## config.mk

```make
export PLATFORM = ihp-sg13g2
export DESIGN_NAME = shift_arbiter_flat
export DESIGN_NICKNAME = d
export VERILOG_FILES = /design/src/rtl/shift_arbiter_if.sv /design/src/rtl/shift_arbiter.sv /design/src/flat_wrapper.sv
export SDC_FILE = /design/constraint.sdc
export NUM_CORES = 1
export LEC_CHECK = 0
export ABC_AREA = 1
export BUFFER_PORTS_ARGS = -buffer_cell sg13g2_buf_2
export CAP_MARGIN = 5
export CORE_AREA = 18 18 181 184
export CTS_CLUSTER_SIZE = 7
export DETAILED_ROUTE_END_ITERATION = 8
export DIE_AREA = 0 0 199 202
export GPL_ROUTABILITY_DRIVEN = 0
export PLACE_DENSITY = 0.7
export SYNTH_ARGS = -nofsm -noshare
export SYNTH_HDL_FRONTEND = slang
export SYNTH_HIERARCHICAL = 1
export SYNTH_SLANG_ARGS = --single-unit
```

## constraint.sdc

```tcl
create_clock -name clk -period 4.82 [get_ports clk]
set_clock_uncertainty 0.1 [all_clocks]
set_input_delay 0.964 -clock clk [delete_from_list [all_inputs] [get_ports clk]]
set_output_delay 0.964 -clock clk [all_outputs]
set_load 0.02 [all_outputs]
```

## src/rtl/shift_arbiter_if.sv

```systemverilog
// shift_arbiter_if: request/response bundle between two shift requesters, the arbiter and its consumer.
interface shift_arbiter_if;
    logic        req0_valid;
    logic        req0_ready;
    logic [1:0]  req0_op;
    logic [31:0] req0_a;
    logic [4:0]  req0_shamt;
    logic        req1_valid;
    logic        req1_ready;
    logic [1:0]  req1_op;
    logic [31:0] req1_a;
    logic [4:0]  req1_shamt;
    logic        rsp_valid;
    logic        rsp_ready;
    logic [31:0] rsp_data;
    logic        rsp_id;
    modport master (
        output req0_valid, req0_op, req0_a, req0_shamt,
        output req1_valid, req1_op, req1_a, req1_shamt,
        output rsp_ready,
        input  req0_ready, req1_ready, rsp_valid, rsp_data, rsp_id
    );
    modport slave (
        input  req0_valid, req0_op, req0_a, req0_shamt,
        input  req1_valid, req1_op, req1_a, req1_shamt,
        input  rsp_ready,
        output req0_ready, req1_ready, rsp_valid, rsp_data, rsp_id
    );
endinterface

```

## src/rtl/shift_arbiter.sv

```systemverilog
// shift_arbiter: arbitrates two requesters onto one left barrel shifter and
// sequences SLL, SRL and SRA, with right shifts built by bit reversal.
module sll (
    input  logic [31:0] a,
    input  logic [31:0] b,
    output logic [31:0] result
);
    logic unused_b;
    assign unused_b = ^b[31:5];
    assign result = a << b[4:0];
endmodule

module shift_arbiter #(
    parameter bit RR_EN = 1'b1
) (
    input logic           clk,
    input logic           rst,
    shift_arbiter_if.slave bus
);
    typedef enum logic [1:0] {IDLE, EXEC, MASK, RESP} state_t;
    state_t      state_q, state_d;
    logic [1:0]  op_q, op_d;
    logic [31:0] a_q, a_d, res_q, res_d;
    logic [4:0]  shamt_q, shamt_d;
    logic        id_q, id_d, last_q, last_d;
    logic        gnt1, acc, right, sra;
    logic [31:0] sh_a, sh_res;

    function automatic logic [31:0] rev(input logic [31:0] x);
        for (int i = 0; i < 32; i++) rev[i] = x[31-i];
    endfunction

    sll u_sll (.a(sh_a), .b({27'd0, shamt_q}), .result(sh_res));

    always_comb begin
        gnt1 = bus.req1_valid && (!bus.req0_valid || (RR_EN && !last_q));
        bus.req0_ready = !rst && state_q == IDLE && bus.req0_valid && !gnt1;
        bus.req1_ready = !rst && state_q == IDLE && gnt1;
        acc = bus.req0_ready || bus.req1_ready;
        right = ^op_q;
        sra = op_q == 2'b10;
        sh_a = state_q == MASK ? 32'hFFFF_FFFF : right ? rev(a_q) : a_q;
        bus.rsp_valid = !rst && state_q == RESP;
        bus.rsp_data = res_q;
        bus.rsp_id = id_q;
        state_d = state_q;
        op_d = op_q;
        a_d = a_q;
        shamt_d = shamt_q;
        id_d = id_q;
        last_d = last_q;
        res_d = res_q;
        if (acc) begin
            op_d = gnt1 ? bus.req1_op : bus.req0_op;
            a_d = gnt1 ? bus.req1_a : bus.req0_a;
            shamt_d = gnt1 ? bus.req1_shamt : bus.req0_shamt;
            id_d = gnt1;
            last_d = gnt1;
            state_d = EXEC;
        end
        if (state_q == EXEC) begin
            res_d = right ? rev(sh_res) : sh_res;
            state_d = sra ? MASK : RESP;
        end
        // The mask pass shifts all-ones; its inverted, reversed image marks the vacated high bits.
        if (state_q == MASK) begin
            res_d = a_q[31] ? res_q | rev(~sh_res) : res_q;
            state_d = RESP;
        end
        if (state_q == RESP && bus.rsp_ready) state_d = IDLE;
    end

    always_ff @(posedge clk) begin
        if (rst) begin
            state_q <= IDLE;
            op_q <= '0;
            a_q <= '0;
            shamt_q <= '0;
            id_q <= 1'b0;
            last_q <= 1'b1;
            res_q <= '0;
        end else begin
            state_q <= state_d;
            op_q <= op_d;
            a_q <= a_d;
            shamt_q <= shamt_d;
            id_q <= id_d;
            last_q <= last_d;
            res_q <= res_d;
        end
    end
endmodule

```

## src/flat_wrapper.sv

```systemverilog
// flat-port wrapper written by rule: the top's interface ports become plain ports
module shift_arbiter_flat 
#(
    parameter bit RR_EN = 1'b1
)
  (clk, rst, bus_req0_valid, bus_req0_op, bus_req0_a, bus_req0_shamt, bus_req1_valid, bus_req1_op, bus_req1_a, bus_req1_shamt, bus_rsp_ready, bus_req0_ready, bus_req1_ready, bus_rsp_valid, bus_rsp_data, bus_rsp_id);
  shift_arbiter_if bus_i ();
  input logic clk;
  input logic rst;
  input wire logic [$bits(bus_i.req0_valid)-1:0] bus_req0_valid;
  input wire logic [$bits(bus_i.req0_op)-1:0] bus_req0_op;
  input wire logic [$bits(bus_i.req0_a)-1:0] bus_req0_a;
  input wire logic [$bits(bus_i.req0_shamt)-1:0] bus_req0_shamt;
  input wire logic [$bits(bus_i.req1_valid)-1:0] bus_req1_valid;
  input wire logic [$bits(bus_i.req1_op)-1:0] bus_req1_op;
  input wire logic [$bits(bus_i.req1_a)-1:0] bus_req1_a;
  input wire logic [$bits(bus_i.req1_shamt)-1:0] bus_req1_shamt;
  input wire logic [$bits(bus_i.rsp_ready)-1:0] bus_rsp_ready;
  output wire logic [$bits(bus_i.req0_ready)-1:0] bus_req0_ready;
  output wire logic [$bits(bus_i.req1_ready)-1:0] bus_req1_ready;
  output wire logic [$bits(bus_i.rsp_valid)-1:0] bus_rsp_valid;
  output wire logic [$bits(bus_i.rsp_data)-1:0] bus_rsp_data;
  output wire logic [$bits(bus_i.rsp_id)-1:0] bus_rsp_id;
  assign bus_i.req0_valid = bus_req0_valid;
  assign bus_i.req0_op = bus_req0_op;
  assign bus_i.req0_a = bus_req0_a;
  assign bus_i.req0_shamt = bus_req0_shamt;
  assign bus_i.req1_valid = bus_req1_valid;
  assign bus_i.req1_op = bus_req1_op;
  assign bus_i.req1_a = bus_req1_a;
  assign bus_i.req1_shamt = bus_req1_shamt;
  assign bus_i.rsp_ready = bus_rsp_ready;
  assign bus_req0_ready = bus_i.req0_ready;
  assign bus_req1_ready = bus_i.req1_ready;
  assign bus_rsp_valid = bus_i.rsp_valid;
  assign bus_rsp_data = bus_i.rsp_data;
  assign bus_rsp_id = bus_i.rsp_id;
  shift_arbiter #(.RR_EN(RR_EN)) u_core (.clk(clk), .rst(rst), .bus(bus_i));
endmodule
```

==> summary.md, run 1 <==
| Metric | Value |
|---|---|
| DR WL/cell | between 15 and 20 µm |
| Share of layout cells above drive strength 1 | between 10% and 20% |
| Worst EP required | 3.76 ns |
| DR vias/cell | 5.56 |
| IO buf count | approximately 120 |
| Antenna cells | 0 |
| Metal3 usage | between 10% and 20% |
| Worst EP arrival | roughly 1.6 ns |
| Register area | 3670 µm² |
| Peak supply drop | approximately 5.4 mV |
| GR Util Metal2 | around 22% |
| Clock latency reported for the late side of the worst-skew pair | around 0.30 ns |
| Hold-fix buffers, CTS | 0 |
| DIE HEIGHT | between 200 and 250 µm |
| Crit share post-route | a little over half |
| DRC viols | 0 |
| Total CTS buffers | 17 |
| Synth warnings | 5 |
| GRT busiest layer | Metal2 |
| Switching Fraction | between 30% and 40% |
| Crit path launch | bus_req1_valid |
| TAP cells | 0 |
| R2r endpoint | u_core/bus.rsp_data[0] |
| Failing checks | max-fanout violations |
| Number of nets still failing antenna checks after routing | 0 |
| Clock transition at path regs | 0.03 ns |
| Final TNS setup | 0 ns |
| Depth of the worst register-to-register path | 18 |
| Flop-to-flop setup slack | 2.20 ns |
| Row count | 43 |
| Sequential power share | a little under two fifths |
| Routed via count | between 7000 and 8000 |
| Post_cts resized | 0 |
| Pins over their fanout limit | 1 |
| Clock Power Share | 26.6% |
| CP startpoint kind | primary input |
| CTS Root Cell | buf_8 |
| Cells after Synth | ~1200 |
| GRT Total Usage | around a tenth |
| Initial Util | between 40 and 50% |
| RSZ-0062 raised after global routing | false |
| Die area | ~40000 µm² |
| Vias in the first global route | ~7800 |
| Worst slew pin tran | ~0.32 ns |
| Avg Inst Size Synth | 11.1 µm² |
| CTS Sinks | 75 |
| Crit Path Class | in -> out |
| Largest net degree at the start of global routing | 17 |
| Final hold vios | 0 |
| Combinational fraction of design power | between 30 and 40% |
| Setup crit end | bus_req1_ready |
| Die width | a little under 200 µm |
| HPWL after DPL | between 20 and 25 mm |
| Area of the multi-input gates | about 7700 µm² |
| Critical path peak fanout | 8 |
| Clock buffer depth | 2 |
| Initial antenna violation count | 0 |
| Hold Crit Class | reg -> reg |
| Max_slew headroom | between 80% and 90% |
| MaxCap Viol Count | 0 |
| First-pass GRT wire length | 45.3 mm |
| Max Freq | 379 MHz |
| Layout Area Growth over Synthesis | 16.3% |
| Post-layout minimum cycle time | 2.64 ns |
| Final setup violation count | 0 |
| Psw | 0.000879 W |
| Crit Reg-Reg Startpoint | u_core/op_q[0] |
| Nets@finish | 1500 |
| Status | finished with violations |
| Tot Pwr | between 0.002 and 0.003 W |
| CP Capture Type | primary output |
| Grt Metal4 use | 0% |
| Final Max Tran Viols | 0 |
| Pre-antenna DRT Iters | 5 |
| Leakage power | about 760 nW |
| IO Pins | 119 |
| Routed wire length | about 28 mm |
| # Post-CTS Setup Buffers | 0 |
| Syn Std Cell Area | roughly 13000 µm² |
| DR iter-0 viols | approximately 420 |
| H-Tree Level Count | 4 |
| Total gr overflow | 0 |
| Core Box Area | 26400 µm² |
| CTS tree | built |
| Fill cells | ~1600 |
| PD cells | 179 nW/µm² |
| Internal Power | about 0.0018 W |
## power groups by stage
stage | clock network (W) | logic (W) | registers, W
5_1_grt | 0.000764 | 0.00110 | 0.00102
3_5_place_dp | 0 | 0.000972 | 0.00102
3_3_place_gp | 0 | 0.000959 | 0.00102
6_report | 0.000723 | 0.000983 | 0.00101
4_1_cts | 0.000736 | 0.000978 | 0.00101
2_1_floorplan | 0 | 0.000734 | 0.00104
## how the worst min path moves through the flow
| stage | from | endpoint | slack [ns] | cells after the start |
|---|---|---|---|---|
| 2_1_floorplan | u_core/last_q | u_core/last_q | 0.21 | 2 |
| 6_report | u_core/bus.rsp_id | u_core/bus.rsp_id | 0.21 | 2 |
| 3_3_place_gp | u_core/bus.rsp_id | u_core/bus.rsp_id | 0.19 | 2 |
| 5_1_grt | u_core/bus.rsp_id | u_core/bus.rsp_id | 0.22 | 2 |
| 3_5_place_dp | u_core/bus.rsp_id | u_core/bus.rsp_id | 0.20 | 2 |
| 4_1_cts | u_core/bus.rsp_id | u_core/bus.rsp_id | 0.21 | 2 |
## sequential cells by signal, summed over array words and instances (netlist names)
register             count
u_core/state_q           2
u_core/op_q              2
u_core/last_q            1
u_core/bus.rsp_id        1
u_core/shamt_q           5
u_core/bus.rsp_data     32
u_core/a_q              32
## critical path, stage by stage
cell	delay, ns
buf_2	0.06
inv_1	0.04
a21oi_2	0.11
buf_1	0.18
nand2_1	0.10
inv_1	0.04
buf_2	0.09
## layout make-up
class / instances / area share (%)
tie cells: 75 / 3.59
repair buffers: 239 / 12.8
flip-flops and latches: 75 / 24.2
clock buffers: 17 / 4.94
clock inverters: 5 / 0.179
multi-input cells: 923 / 51.0
inverters: 86 / 3.24
## metal layers
layer   vias to the layer above  part of all wire, %  wire length, µm
Metal1                     4240                    -                -
Metal2                     3496                   51            14500
Metal3                      160                   46            13100
Metal4                        0                  3.0              842
Metal5                        -                    0                0
## cell usage in the layout, fill, tap and decap left out, types with 3 or more instances in the layout
cell type,instances
nand2_2,3
nand2_1,332
nor3_1,11
and3_1,12
nor2b_1,147
nand2b_1,3
buf_1,121
tiehi,75
dfrbpq_1,75
buf_16,16
inv_1,88
nand3_1,286
buf_2,118
o21ai_1,40
nor2_1,54
a21oi_1,32
## per-stage QoR
step           hold WS [ns]  area, µm²  utilization [%]  instances  setup slack [ns]
5_1_grt               0.220      15200             57.4       1420              1.91
4_1_cts               0.207      15200             57.4       1420              2.17
6_report              0.206      15200             57.4       1420              2.18
3_5_place_dp          0.198      14400             54.4       1398              2.13
3_3_place_gp          0.193      14400             54.4       1398              2.19
2_1_floorplan         0.206      13600                -       1251              2.29
(Power assumes the default switching activity.)
==> run 2, diff against run 1 <==
==> constraint.sdc (replaced) <==
create_clock -name clk -period 2.45 [get_ports clk]
set_clock_uncertainty 0.1 [all_clocks]
set_input_delay 0.49 -clock clk [delete_from_list [all_inputs] [get_ports clk]]
set_output_delay 0.49 -clock clk [all_outputs]
set_load 0.02 [all_outputs]
==> run 2 against run 1 <==
  * The flow still finishes with violations (max-fanout violations)
  * Routed wire length up 3.0%
  * Utilization up 0.24 points
  * Sequential cell count unchanged
  * Cell count up 0.35%
  * Clock-buffer cell count unchanged
  * Critical path depth up 8
  * Die area unchanged
  * Global-route usage up 0.39 points
  * Power up 97%
  * Clock power up 95%
  * Critical endpoint is now u_core/bus.rsp_data[1]
==> summary.md, run 2 (same netlist as run 1, synthesis figures left out) <==
| Metric | Value |
|---|---|
| Tot Pwr | 0.00535 W |
| Post_cts resized | 0 |
| Worst EP arrival | roughly 2.2 ns |
| PD cells | about 350 nW/µm² |
| Initial Util | 49.3% |
| CTS tree | built |
| Crit path buf inv count | 2 |
| RSZ-0062 raised after global routing | false |
| Hold-fix buffers, CTS | 0 |
| Largest net degree at the start of global routing | 17 |
| Final setup violation count | 0 |
| Wire length on Metal2 | about 15 mm |
| Total CTS buffers | 17 |
| Clock buffer depth | 2 |
| MaxCap Viol Count | 0 |
| H-Tree Level Count | 4 |
| Pre-antenna DRT Iters | 4 |
| Nets@finish | approximately 1500 |
| DR vias/cell | 5.55 |
| CP startpoint kind | register |
| CP Capture Type | register |
| DR WL/cell | just over 20 µm |
| # Post-CTS Setup Buffers | 0 |
| Number of nets still failing antenna checks after routing | 0 |
| Share of layout cells above drive strength 1 | 10.4% |
| Max_slew headroom | 88.8% |
| Die width | just under 200 µm |
| Layout Area Growth over Synthesis | 16.8% |
| Crit-path cells | nand2_1 -> nand2_1 -> buf_2 -> buf_1 -> a21oi_1 -> o21ai_1 -> nand2_1 -> nand3_1 -> nand3_1 -> nand3_1 -> nand3_1 -> nand2_1 -> nand3_1 -> nand3_1 -> nor2b_1 |
| TAP cells | 0 |
| Crit path max-delay family | simple AND/OR/NAND/NOR gates |
| Max Freq | ~470 MHz |
| Leakage power | roughly 760 nW |
| Status | finished with violations |
| Antenna cells | 0 |
| Commonest non-fill, non-tap cell in the layout | nand2_1 |
| Metal4 wire len | 958 µm |
| Hold Crit Class | reg -> reg |
| Critical path peak fanout | 6 |
| Peak supply drop | between 20 and 30 mV |
| Final Max Tran Viols | 0 |
| IO buf count | ~120 |
| Total gr overflow | 0 |
| CTS Sinks | 75 |
| Final TNS setup | 0 ns |
| CP max stage cell | nand2_1 |
| Clock transition at path regs | around 0.03 ns |
| First-pass GRT wire length | 47.2 mm |
| Worst slew pin tran | around 0.28 ns |
| Final hold vios | 0 |
| IO Pins | 119 |
| Largest stage delay, worst path | approximately 0.22 ns |
| CTS Root Cell | buf_8 |
| DRC viols | 0 |
| Die area | between 40000 and 50000 µm² |
| Core Box Area | about 26000 µm² |
| Metal3 routed WL | approximately 13 mm |
| HPWL after DPL | between 20 and 25 mm |
| Post-layout minimum cycle time | ~2.1 ns |
| Routed via count | 7914 |
| CP most frequent cell | nand3_1 |
| Row count | 43 |
| Initial antenna violation count | 0 |
| Commonest non-fill, non-tap cells in the layout | nand2_1 (332), nand3_1 (286), nor2b_1 (147), buf_1 (122), buf_2 (120) |
| DIE HEIGHT | 202 µm |
| Routed wire length | roughly 29 mm |
| Worst EP required | between 2 and 3 ns |
| Crit share post-route | between 80 and 90% |
| Clock latency reported for the late side of the worst-skew pair | 0.31 ns |
| Vias in the first global route | 7997 |
| Failing checks | max-fanout violations |
| GRT Total Usage | about 10% |
| DR iter-0 viols | 511 |
| Pins over their fanout limit | 1 |
| Crit Path Class | reg -> reg |
[run 2: worst min-delay path, stage by stage, from the launching register on]
cell and delay [ns]:
dfrbpq_1 0.18, nand3_1 0.04, nand2_1 0.04
[run 2: final timing paths]
check / slack (ns) / cells after the start / from / endpoint
setup / recovery: 0.32 / 15 / u_core/op_q[0] / u_core/bus.rsp_data[1]
hold / removal: 0.20 / 2 / u_core/bus.rsp_id / u_core/bus.rsp_id
setup reg to reg: 0.32 / 15 / u_core/op_q[0] / u_core/bus.rsp_data[1]
hold reg to reg: 0.20 / 2 / u_core/bus.rsp_id / u_core/bus.rsp_id
[run 2: cell type report]
| type | instances | area [µm²] |
|---|---|---|
| Inverter | 86 | 492 |
| Timing Repair Buffer | 244 | 2010 |
| Sequential cell | 75 | 3670 |
| Clock inverter | 5 | 27.2 |
| Multi-Input combinational cell | 923 | 7730 |
| Clock buffer | 17 | 749 |
| Tie cell | 75 | 544 |
| Fill cell | 1634 | 11200 |
[run 2: stage by stage]
| step | cells | area, µm² | hold slack, ns | utilization [%] | setup WS, ns |
|---|---|---|---|---|---|
| 2_1_floorplan | 1251 | 13600 | 0.206 | - | 0.794 |
| 3_3_place_gp | 1403 | 14500 | 0.187 | 54.7 | 0.425 |
| 3_5_place_dp | 1403 | 14500 | 0.192 | 54.7 | 0.361 |
| 4_1_cts | 1425 | 15200 | 0.201 | 57.6 | 0.334 |
| 5_1_grt | 1425 | 15200 | 0.230 | 57.6 | 0.101 |
| 6_report | 1425 | 15200 | 0.197 | 57.6 | 0.320 |
[run 2: where the power goes]
part / total, W / switching, W / internal (W)
clock network: 0.00141 / 0.000428 / 0.000983
registers: 0.00200 / 0.0000810 / 0.00192
logic: 0.00194 / 0.00122 / 0.000723
[run 2: routing by layer]
metal   vias to the layer above  part of all wire (%)  GRT usage (%)
Metal5                        -                     0              0
Metal3                      195                    45           16.3
Metal1                     4249                     -              -
Metal2                     3470                    51           23.5
Metal4                        0                   3.3         0.0215
